--- config.mk ---
export PLATFORM = asap7
export DESIGN_NAME = bnn_param_loader
export DESIGN_NICKNAME = d
export VERILOG_FILES = /design/src/rtl/bnn_param_loader.sv
export SDC_FILE = /design/constraint.sdc
export NUM_CORES = 1
export LEC_CHECK = 0
export BUFFER_PORTS_ARGS = -buffer_cell BUFx2_ASAP7_75t_R
export CAP_MARGIN = 30
export CORE_UTILIZATION = 40
export CORNER = WC
export CTS_CLUSTER_SIZE = 24
export DETAILED_ROUTE_END_ITERATION = 8
export HOLD_SLACK_MARGIN = 12.0
export SLEW_MARGIN = 0
export SYNTH_ARGS = -nofsm -noshare
export SYNTH_HDL_FRONTEND = slang
export SYNTH_SLANG_ARGS = --single-unit
--- constraint.sdc ---
# times in ps, capacitances in fF
create_clock -name clk -period 1070 [get_ports clk]
set_input_delay 53.5 -clock clk [delete_from_list [all_inputs] [get_ports clk]]
set_output_delay 53.5 -clock clk [all_outputs]
set_load 5 [all_outputs]
--- src/rtl/bnn_param_loader.sv ---
// bnn_param_loader: buffers a host-written parameter image and streams it LSB-first into the BNN chain.
// Latency: start accepted at edge t -> setup high from t+1 for CHAIN_BITS cycles (x2 with verify), done pulse after.
// Backpressure: wr_ready low when buffer full or not IDLE; bytes, flush and start are ignored outside IDLE.
// Optional feature macro: BNN_PARAM_VERIFY_EN adds a replay pass that checks param_ret into sticky verify_err.
module bnn_param_loader #(
  parameter int NEURONS     = 8,
  parameter int NEURON_BITS = 12
) (
  input  logic       clk,
  input  logic       reset,
  input  logic       wr_valid,
  input  logic [7:0] wr_data,
  output logic       wr_ready,
  input  logic       flush,
  input  logic       start,
  output logic       busy,
  output logic       done,
  output logic       setup,
  output logic       param_out,
  input  logic       param_ret,
  output logic       verify_err
);

  localparam int CHAIN_BITS = NEURONS * NEURON_BITS;
  localparam int WORDS      = (CHAIN_BITS + 7) / 8;
  localparam int BW         = $clog2(CHAIN_BITS);
  localparam int IW         = $clog2(WORDS * 8);
  localparam int FW         = $clog2(WORDS + 1);

  typedef enum logic [1:0] {IDLE, SHIFT, VERIFY, DONE} state_t;

  state_t              state_q, state_d;
  logic [FW-1:0]       fill_q, fill_d;
  logic [BW-1:0]       bitcnt_q, bitcnt_d;
  logic                setup_q, setup_d;
  logic                param_out_q, param_out_d;
  logic                busy_q, busy_d;
  logic                done_q, done_d;
  logic                verr_q, verr_d;
  logic [WORDS*8-1:0]  img_q, img_d;

  logic                full;
  logic                wr_fire;
  logic                last_bit;
  logic [IW-1:0]       cur_idx;
  logic [IW-1:0]       nxt_idx;
  logic [IW-1:0]       wr_idx;

`ifndef BNN_PARAM_VERIFY_EN
  // The readback pin only matters when the replay pass exists.
  logic unused_param_ret;
  assign unused_param_ret = param_ret;
`endif

  assign full     = (fill_q == FW'(WORDS));
  assign wr_ready = (state_q == IDLE) && !full;
  // A simultaneous flush discards the byte so the refilled image starts clean.
  assign wr_fire  = wr_valid && wr_ready && !flush;
  assign last_bit = (bitcnt_q == BW'(CHAIN_BITS - 1));
  assign cur_idx  = IW'(bitcnt_q);
  assign nxt_idx  = IW'(bitcnt_q + BW'(1));
  assign wr_idx   = IW'({fill_q, 3'b000});

  // Image buffer: host bytes land at the current fill position.
  always_comb begin
    img_d = img_q;
    if (wr_fire) img_d[wr_idx +: 8] = wr_data;
  end

  // Next-state and registered-output decode; outputs are precomputed so they change on the same edge as state.
  always_comb begin
    state_d     = state_q;
    fill_d      = fill_q;
    bitcnt_d    = bitcnt_q;
    setup_d     = 1'b0;
    param_out_d = 1'b0;
    done_d      = 1'b0;
    verr_d      = verr_q;
    case (state_q)
      IDLE: begin
        if (flush) begin
          fill_d = '0;
        end else begin
          if (wr_fire) fill_d = fill_q + FW'(1);
          if (start && full) begin
            state_d     = SHIFT;
            bitcnt_d    = '0;
            setup_d     = 1'b1;
            param_out_d = img_q[0];
            verr_d      = 1'b0;
          end
        end
      end
      SHIFT: begin
        setup_d = 1'b1;
        if (last_bit) begin
`ifdef BNN_PARAM_VERIFY_EN
          state_d     = VERIFY;
          bitcnt_d    = '0;
          param_out_d = img_q[0];
`else
          state_d = DONE;
          setup_d = 1'b0;
          done_d  = 1'b1;
`endif
        end else begin
          bitcnt_d    = bitcnt_q + BW'(1);
          param_out_d = img_q[nxt_idx];
        end
      end
`ifdef BNN_PARAM_VERIFY_EN
      VERIFY: begin
        setup_d = 1'b1;
        // The chain's tail emits bit j while replay bit j is being driven in.
        if (param_ret != img_q[cur_idx]) verr_d = 1'b1;
        if (last_bit) begin
          state_d = DONE;
          setup_d = 1'b0;
          done_d  = 1'b1;
        end else begin
          bitcnt_d    = bitcnt_q + BW'(1);
          param_out_d = img_q[nxt_idx];
        end
      end
`endif
      DONE: begin
        state_d = IDLE;
      end
      default: begin
        state_d = IDLE;
      end
    endcase
    busy_d = (state_d == SHIFT) || (state_d == VERIFY);
  end

  // Control state register with synchronous reset; reset leaves the image invalid (fill=0).
  always_ff @(posedge clk) begin
    if (reset) begin
      state_q     <= IDLE;
      fill_q      <= '0;
      bitcnt_q    <= '0;
      setup_q     <= 1'b0;
      param_out_q <= 1'b0;
      busy_q      <= 1'b0;
      done_q      <= 1'b0;
      verr_q      <= 1'b0;
    end else begin
      state_q     <= state_d;
      fill_q      <= fill_d;
      bitcnt_q    <= bitcnt_d;
      setup_q     <= setup_d;
      param_out_q <= param_out_d;
      busy_q      <= busy_d;
      done_q      <= done_d;
      verr_q      <= verr_d;
    end
  end

  // Image storage needs no reset: fill_q gates whether it is valid.
  always_ff @(posedge clk) begin
    img_q <= img_d;
  end

  assign setup      = setup_q;
  assign param_out  = param_out_q;
  assign busy       = busy_q;
  assign done       = done_q;
  assign verify_err = verr_q;

endmodule

==> results of run 1 <==
[synth_stat cells, types with 2 or more instances]
library cell / count / share of area
BUFx2: 22 / 0.020
AND2x2: 24 / 0.026
OA21x2: 56 / 0.072
OAI21x1: 2 / 0.0029
AOI211x1: 6 / 0.013
OR3x1: 18 / 0.020
NOR2x1: 53 / 0.058
XOR2x2: 2 / 0.0040
AND4x2: 4 / 0.0058
OR2x2: 9 / 0.0099
OR5x1: 5 / 0.0073
AND3x1: 24 / 0.026
DFFHQNx1: 113 / 0.41
OA211x2: 12 / 0.018
AOI21x1: 16 / 0.023
AND2x4: 2 / 0.0037
XNOR2x2: 6 / 0.012
NAND2x1: 60 / 0.066
AO32x1: 11 / 0.016
OA222x2: 7 / 0.015
INVx1: 31 / 0.017
AND4x1: 2 / 0.0026
AO21x2: 2 / 0.0026
BUFx6f: 10 / 0.018
AO21x1: 70 / 0.077
AOI221x1: 2 / 0.0051
BUFx3: 12 / 0.013
OA22x2: 8 / 0.015
OR5x2: 2 / 0.0033
[per-stage QoR]
step / cell area, um2 / cells / power, mW / util / hold WS [ps]
4_1_cts: 87.1 / 730 / 0.257 / 0.440 / 12.1
2_1_floorplan: 79.8 / 599 / 0.132 / - / 64.1
3_3_place_gp: 79.8 / 677 / 0.135 / 0.403 / 78.2
3_5_place_dp: 79.8 / 677 / 0.135 / 0.403 / 78.1
6_report: 87.2 / 731 / 0.256 / 0.440 / 20.9
5_1_grt: 87.2 / 731 / 0.262 / 0.440 / 15.9
[repair_timing]
| action | CTS | global route |
|---|---|---|
| hold buffers | 21 | 1 |
| gates resized for setup | 0 | 0 |
| endpoints found under the hold margin | 64 | 1 |
[final cells by class]
type                       count  share of cell area
inverter                      31              0.0156
multi-input combinational    408               0.470
timing repair buffer          42              0.0351
tap                          104              0.0348
tie                            1            0.000502
clock inverter                 5             0.00418
clock buffer                  27              0.0614
sequential                   113               0.378
[critical path: cells and delay by family, from the launching register on]
| family | cells | cell delay [ps] |
|---|---|---|
| AO/OA/AOI/OAI | 4 | 169 |
| XOR/XNOR | 1 | 80 |
| AND/OR/NAND/NOR | 2 | 87 |
| buffers and inverters | 1 | 130 |
| flip-flops | 1 | 124 |
[power breakdown]
part / total, mW / switching (mW) / internal (mW) / leakage (nW)
clock: 0.123 / 0.0409 / 0.0821 / 115
combinational: 0.0205 / 0.00819 / 0.0116 / 695
sequential: 0.113 / 0.00422 / 0.108 / 353
[logic make-up (layout without fill, tap and decap cells)]
group | after synthesis | after routing | synth area share
AO/OA/AOI/OAI | 195 | 195 | 0.265
other | 1 | 1 | 0.000548
XOR/XNOR | 8 | 8 | 0.0161
flip-flops | 113 | 113 | 0.413
AND/OR/NAND/NOR | 205 | 205 | 0.232
buffers and inverters | 77 | 105 | 0.0732
[state kept, by name, indices dropped and copies added, names as in the netlist]
name / count
bitcnt_q: 7
busy: 1
done: 1
fill_q: 4
img_q: 96
param_out: 1
setup: 1
state_q: 2
[worst paths after layout]
| check | slack [ps] | endpoint | from |
|---|---|---|---|
| setup / recovery | 440 | param_out | bitcnt_q[1] |
| hold / removal | 21 | img_q[21] | wr_data[5] |
| setup reg to reg | 440 | param_out | bitcnt_q[1] |
| hold reg to reg | 77 | img_q[91] | img_q[91] |
[per-layer routing]
| layer | global-route usage | wire length [um] | up-vias |
|---|---|---|---|
| M6 | 0 | 0 | 0 |
| M5 | 0.0176 | 27 | 0 |
| M2 | 0.200 | 738 | 3046 |
| M3 | 0.158 | 829 | 274 |
| M7 | 0 | 0 | - |
| M1 | - | - | 2109 |
| M4 | 0.0248 | 142 | 34 |
==> flow_metrics.tcl, run 1 <==
set metrics [dict create \
    fill_cells 965 \
    seqCellArea_um2 33.0 \
    initial_core_util 0.403 \
    grt_max_degree 35 \
    min_path_cells 3 \
    setup_ws_ps 440 \
    synth_cells 599 \
    seq_area_frac_synth 0.413 \
    fmax_mhz 1590 \
    cts_tree "built" \
    layout_common_cells "DFFHQNx1 (112), AO21x1 (70), NAND2x1 (60)" \
    worst_pin_slew_ps 255 \
    io_buffers 17 \
    slew_violations 0 \
    setup_viol 0 \
    min_period_over_period 0.588 \
    rsz0062_at_grt "no" \
    hold_viol 0 \
    die_w_um 16.1 \
    skew_ps 8.55 \
    worstPathRequired_ps 1165 \
    insertion_delay_ps 123 \
    async_flop_share 0 \
    row_count 52 \
    crit_chain "BUFx2 > OR3x1 > XNOR2x2 > AO21x1 > OA21x2 > AO32x1 > NAND2x1 > AO32x1" \
    fp.dieArea_um2 260 \
    max_stage_delay_ps 130 \
    grt.total_usage 0.0821 \
    crit_fanout 34 \
    drive_above_1_share 0.335 \
    worstSetupPathType "flip-flop to flip-flop" \
    cp-end-kind "flip-flop" \
    cpMaxStageDelayCell "BUFx2" \
    routedWlPerCell_um 2.38 \
    cp-start-kind "flip-flop" \
    crit_top_cell "AO32x1" \
    synth_ff_type "DFFHQNx1" \
    place_hpwl_mm 1.14 \
    postSynthAreaPerCell_um2 0.133 \
    layout_commonest_cell "DFFHQNx1" \
    grt_pass1_vias 4847 \
    gp_congestion 0.555 \
    rr_worst_depth 8 \
    p_leak_nw 1160 \
    grt.overflow.total 0 \
    worstPathArrival_ps 725 \
    cts.sinks 113 \
    status "complete, no violations" \
    layout.nets 628 \
    cts-root-buf "BUFx4" \
    htree_levels 4 \
    synth_nets 613 \
    ys_types 37 \
    ios 20 \
    multi_input_area_um2 41.0 \
    ant_nets 0 \
    path_clk_slew_ps 21 \
    antennaDiodeCount 0 \
    worst_hold_path_type "primary input to flip-flop" \
    drc 0 \
    grt_pass1_wl_mm 2.66 \
    vias_per_cell 7.47 \
    core_um2 198 \
    tns_ps 0 \
    power_density_nw_per_um2 2940 \
    routed-via-count 5463 \
    cts_setup_buffers 0 \
    drt-total-wl_mm 1.74 \
    yosys_warnings 1 \
    cts_buffer_depth 2 \
    die_y_um 16.1 \
    numCtsBuffers 17 \
    pre_cts_ws_ps 455 \
    syn_to_final_growth_pct 9.19 \
    cap_violations 0 \
    slew-limit-headroom 0.205 \
    drtPass1Iterations 4 \
    peakVddDrop_mv 0.996 \
    ys_seq_elements 113 \
    min_period_ps 630 \
    netlist_area_um2 79.8 \
    drtIter0Drc 127 \
]
Note: power is estimated with default switching activity, not from simulation.
==> run 2: changes to the inputs <==
==> constraint.sdc (replaced) <==
# times in ps, capacitances in fF
create_clock -name clk -period 645 [get_ports clk]
set_input_delay 32.25 -clock clk [delete_from_list [all_inputs] [get_ports clk]]
set_output_delay 32.25 -clock clk [all_outputs]
set_load 5 [all_outputs]
==> flow_metrics.tcl, run 2 (synthesis results as in run 1) <==
set metrics [dict create \
    setup_viol 0 \
    numCtsBuffers 17 \
    routedWlPerCell_um 2.40 \
    skew_ps 7.57 \
    grt_pass1_wl_mm 2.76 \
    drtPass1Iterations 4 \
    min_period_over_period 0.889 \
    cap_violations 0 \
    slew_violations 0 \
    setup_ws_ps 71.8 \
    pre_cts_ws_ps 85.4 \
    insertion_delay_ps 122 \
    largest_reg_flops 96 \
    power_density_nw_per_um2 4790 \
    layout.nets 645 \
    placedCellCount 686 \
    htree_levels 4 \
    status "complete, no violations" \
    worst_pin_slew_ps 239 \
    wl_m3_um 862 \
    syn_to_final_growth_pct 10.6 \
    regMostFlops "img_q" \
    worstSetupPathType "flip-flop to flip-flop" \
    die_w_um 16.1 \
    cts_tree "built" \
    place_hpwl_mm 1.17 \
    path_clk_slew_ps 22 \
    antennaDiodeCount 0 \
    layout_commonest_cell "DFFHQNx1" \
    vias_per_cell 7.30 \
    fmax_mhz 1740 \
    slew-limit-headroom 0.253 \
    grt.overflow.total 0 \
    drive_above_1_share 0.352 \
    initial_core_util 0.403 \
    drtIter0Drc 132 \
    crit_fanout 16 \
    wl_m2_um 763 \
    cp-end-kind "flip-flop" \
    top_regs "img_q x96, bitcnt_q x7, fill_q x4" \
    cts-root-buf "BUFx4" \
    worstPathRequired_ps 757 \
    ant_nets 0 \
    grt_max_degree 23 \
    cts_resized 0 \
    cts.sinks 113 \
    drc 0 \
    ios 20 \
    hold_viol 0 \
    drt-total-wl_mm 1.80 \
    fp.dieArea_um2 260 \
    final_cells 748 \
    min_period_ps 573 \
    core_um2 198 \
    rsz0062_at_grt "no" \
    tns_ps 0 \
    power_mw 0.423 \
    die_y_um 16.1 \
    worstPathArrival_ps 685 \
    p_leak_nw 1180 \
    peakVddDrop_mv 1.87 \
    whs_ps 17.2 \
    cts_setup_buffers 0 \
    fill_cells 962 \
    routed-via-count 5458 \
    row_count 52 \
    grt.total_usage 0.0855 \
    grt_pass1_vias 4996 \
    cts_buffer_depth 2 \
    io_buffers 17 \
    cp-start-kind "flip-flop" \
    layout_common_cells "DFFHQNx1 (112), AO21x1 (70), NAND2x1 (60)" \
    m4_length_um 144 \
    gp_congestion 0.567 \
    worst_hold_path_type "primary input to flip-flop" \
]
run 2: changes by cell type in the layout (fill, tap and decap cells not counted), sizes merged:
cell  change
BUF      +14
INV       +3
run 2: worst paths after layout:
path | start | end | slack (ps) | cells past startpoint
worst max-delay path | fill_q[3] | img_q[32] | 72 | 7
worst min-delay path | wr_valid | fill_q[0] | 17 | 5
worst min register to register | img_q[91] | img_q[91] | 78 | 1
worst max register to register | fill_q[3] | img_q[32] | 72 | 7
run 2: cell type report:
type                            count  area (um2)  area share
Multi-Input combinational cell    408        41.0       0.464
Sequential cell                   113        33.0       0.373
Clock buffer                       24        4.86      0.0550
Timing Repair Buffer               59        4.32      0.0489
Tap cell                          104        3.03      0.0344
Inverter                           31        1.36      0.0154
Clock inverter                      8       0.729     0.00826
Tie cell                            1      0.0437    0.000495
run 2: report_power, final:
group / switching [mW] / total (mW) / leakage, nW / internal [mW]
logic: 0.0144 / 0.0349 / 718 / 0.0198
registers: 0.00684 / 0.187 / 353 / 0.179
clock network: 0.0740 / 0.202 / 112 / 0.127
run 2: layer usage:
metal / part of all wire / vias to the layer above / global-route usage
M1: - / 2143 / -
M2: 0.42 / 3031 / 0.209
M3: 0.48 / 253 / 0.166
M4: 0.080 / 31 / 0.0209
M5: 0.016 / 0 / 0.0195
M6: 0 / 0 / 0
M7: 0 / - / 0
run 2: worst max-delay path, cell delays in order, from the launching register on:
cell and delay (ps):
DFFHQNx1 138, NOR2x1 54, AOI21x1 41, AND3x1 51, BUFx2 49, AND3x1 133, NOR2x1 45, AO21x1 40
run 2: timing repair:
| item | CTS | global route |
|---|---|---|
| hold endpoints to repair | 76 | 1 |
| endpoints found under the setup margin | 0 | 0 |
| hold buffers | 29 | 1 |
run 2: through the flow:
stage	area, um2	utilization
2_1_floorplan	79.8	-
4_1_cts	88.2	0.446
3_5_place_dp	80.5	0.407
6_report	88.3	0.446
3_3_place_gp	80.5	0.407
5_1_grt	88.3	0.446
==> run 3: changes to the inputs <==
--- a/config.mk
+++ b/config.mk
@@ -7,11 +7,14 @@
 export LEC_CHECK = 0
 export BUFFER_PORTS_ARGS = -buffer_cell BUFx2_ASAP7_75t_R
 export CAP_MARGIN = 30
+export CELL_PAD_IN_SITES_DETAIL_PLACEMENT = 1
+export CELL_PAD_IN_SITES_GLOBAL_PLACEMENT = 2
 export CORE_UTILIZATION = 40
 export CORNER = WC
 export CTS_CLUSTER_SIZE = 24
 export DETAILED_ROUTE_END_ITERATION = 8
 export HOLD_SLACK_MARGIN = 12.0
+export PLACE_DENSITY_LB_ADDON = 0.1
 export SLEW_MARGIN = 0
 export SYNTH_ARGS = -nofsm -noshare
 export SYNTH_HDL_FRONTEND = slang
==> flow_metrics.tcl, run 3 (synthesis results as in run 1) <==
set metrics [dict create \
    antennaDiodeCount 0 \
    syn_to_final_growth_pct 11.7 \
    status "complete, no violations" \
    crit_fanout 27 \
    worst_pin_slew_ps 253 \
    cts_tree "built" \
    setup_viol 0 \
    top_regs "img_q x96, bitcnt_q x7, fill_q x4" \
    worstSetupPathType "flip-flop to flip-flop" \
    grt_pass1_wl_mm 2.98 \
    grt.total_usage 0.0943 \
    cp-end-kind "flip-flop" \
    hold_viol 0 \
    grt.overflow.total 0 \
    rsz0062_at_grt "no" \
    worstPathArrival_ps 682 \
    die_w_um 16.1 \
    min_period_over_period 0.885 \
    drive_above_1_share 0.359 \
    routedWlPerCell_um 2.61 \
    regMostFlops "img_q" \
    io_buffers 17 \
    fmax_mhz 1750 \
    drt-total-wl_mm 1.97 \
    slew-limit-headroom 0.211 \
    cp-start-kind "flip-flop" \
    initial_core_util 0.403 \
    numCtsBuffers 17 \
    cts_setup_buffers 0 \
    fp.dieArea_um2 260 \
    layout.nets 652 \
    whs_ps 14.6 \
    insertion_delay_ps 123 \
    placedCellCount 691 \
    cap_violations 0 \
    place_hpwl_mm 1.33 \
    grt_max_degree 28 \
    peakVddDrop_mv 1.60 \
    skew_ps 7.87 \
    drtIter0Drc 130 \
    cts.sinks 113 \
    core_um2 198 \
    cts-root-buf "BUFx4" \
    routed-via-count 5539 \
    cts_buffer_depth 2 \
    final_util 0.451 \
    slew_violations 0 \
    p_leak_nw 1210 \
    row_count 52 \
    worstPathRequired_ps 756 \
    largest_reg_flops 96 \
    tns_ps 0 \
    gp_congestion 0.552 \
    power_density_nw_per_um2 4870 \
    worst_hold_path_type "primary input to flip-flop" \
    layout_commonest_cell "DFFHQNx1" \
    layout_common_cells "DFFHQNx1 (112), AO21x1 (70), BUFx2 (66)" \
    ios 20 \
    path_clk_slew_ps 22 \
    vias_per_cell 7.34 \
    drtPass1Iterations 3 \
    min_period_ps 571 \
    cts_resized 0 \
    htree_levels 4 \
    final_cells 755 \
    power_mw 0.435 \
    grt_pass1_vias 5264 \
    die_y_um 16.1 \
    drc 0 \
    ant_nets 0 \
]
## run 3: metrics by stage
step / worst slack (ps) / area [um2]
6_report: 74.1 / 89.2
5_1_grt: 65.4 / 89.2
4_1_cts: 80.2 / 89.1
3_5_place_dp: 86.3 / 80.9
3_3_place_gp: 86.4 / 80.9
2_1_floorplan: 142 / 79.8
## run 3: layout make-up
type	instances	area [um2]
tie	1	0.0437
clock inverter	4	0.292
clock buffer	28	5.64
timing repair buffer	66	4.87
fill	1253	109
tap	104	3.03
inverter	31	1.36
sequential	113	33.0
multi-input combinational	408	41.0
## run 3: worst max-delay path, stage by stage (launching register included)
cell and delay, ps:
DFFHQNx2 131, BUFx5 82, OR5x1 99, NOR2x1 24, XNOR2x2 69, OR5x1 72, AND4x1 29, AO32x1 46
## run 3: timing repair
action / in CTS / in global routing
hold buffers: 31 / 1
endpoints found under the hold margin: 73 / 1
setup endpoints to repair: 0 / 0
## run 3: report_power, final
part | internal [mW] | switching, mW
logic | 0.0199 | 0.0148
registers | 0.180 | 0.00683
clock network | 0.144 | 0.0690
total | 0.343 | 0.0906
## run 3: routing by layer
layer | up-vias | wire (um) | track usage
M3 | 171 | 975 | 0.192
M4 | 42 | 93 | 0.0221
M2 | 3169 | 852 | 0.215
M6 | 0 | 0 | 0
M7 | - | 0 | 0
M5 | 0 | 52 | 0.0293
M1 | 2157 | - | -
## run 3: path summary, 6_finish.rpt
check         startpoint   endpoint  slack [ps]  cells after the start
max          bitcnt_q[1]  param_out          74                      7
min                reset       busy          15                      5
max reg2reg  bitcnt_q[1]  param_out          74                      7
min reg2reg    img_q[90]  img_q[90]          81                      1
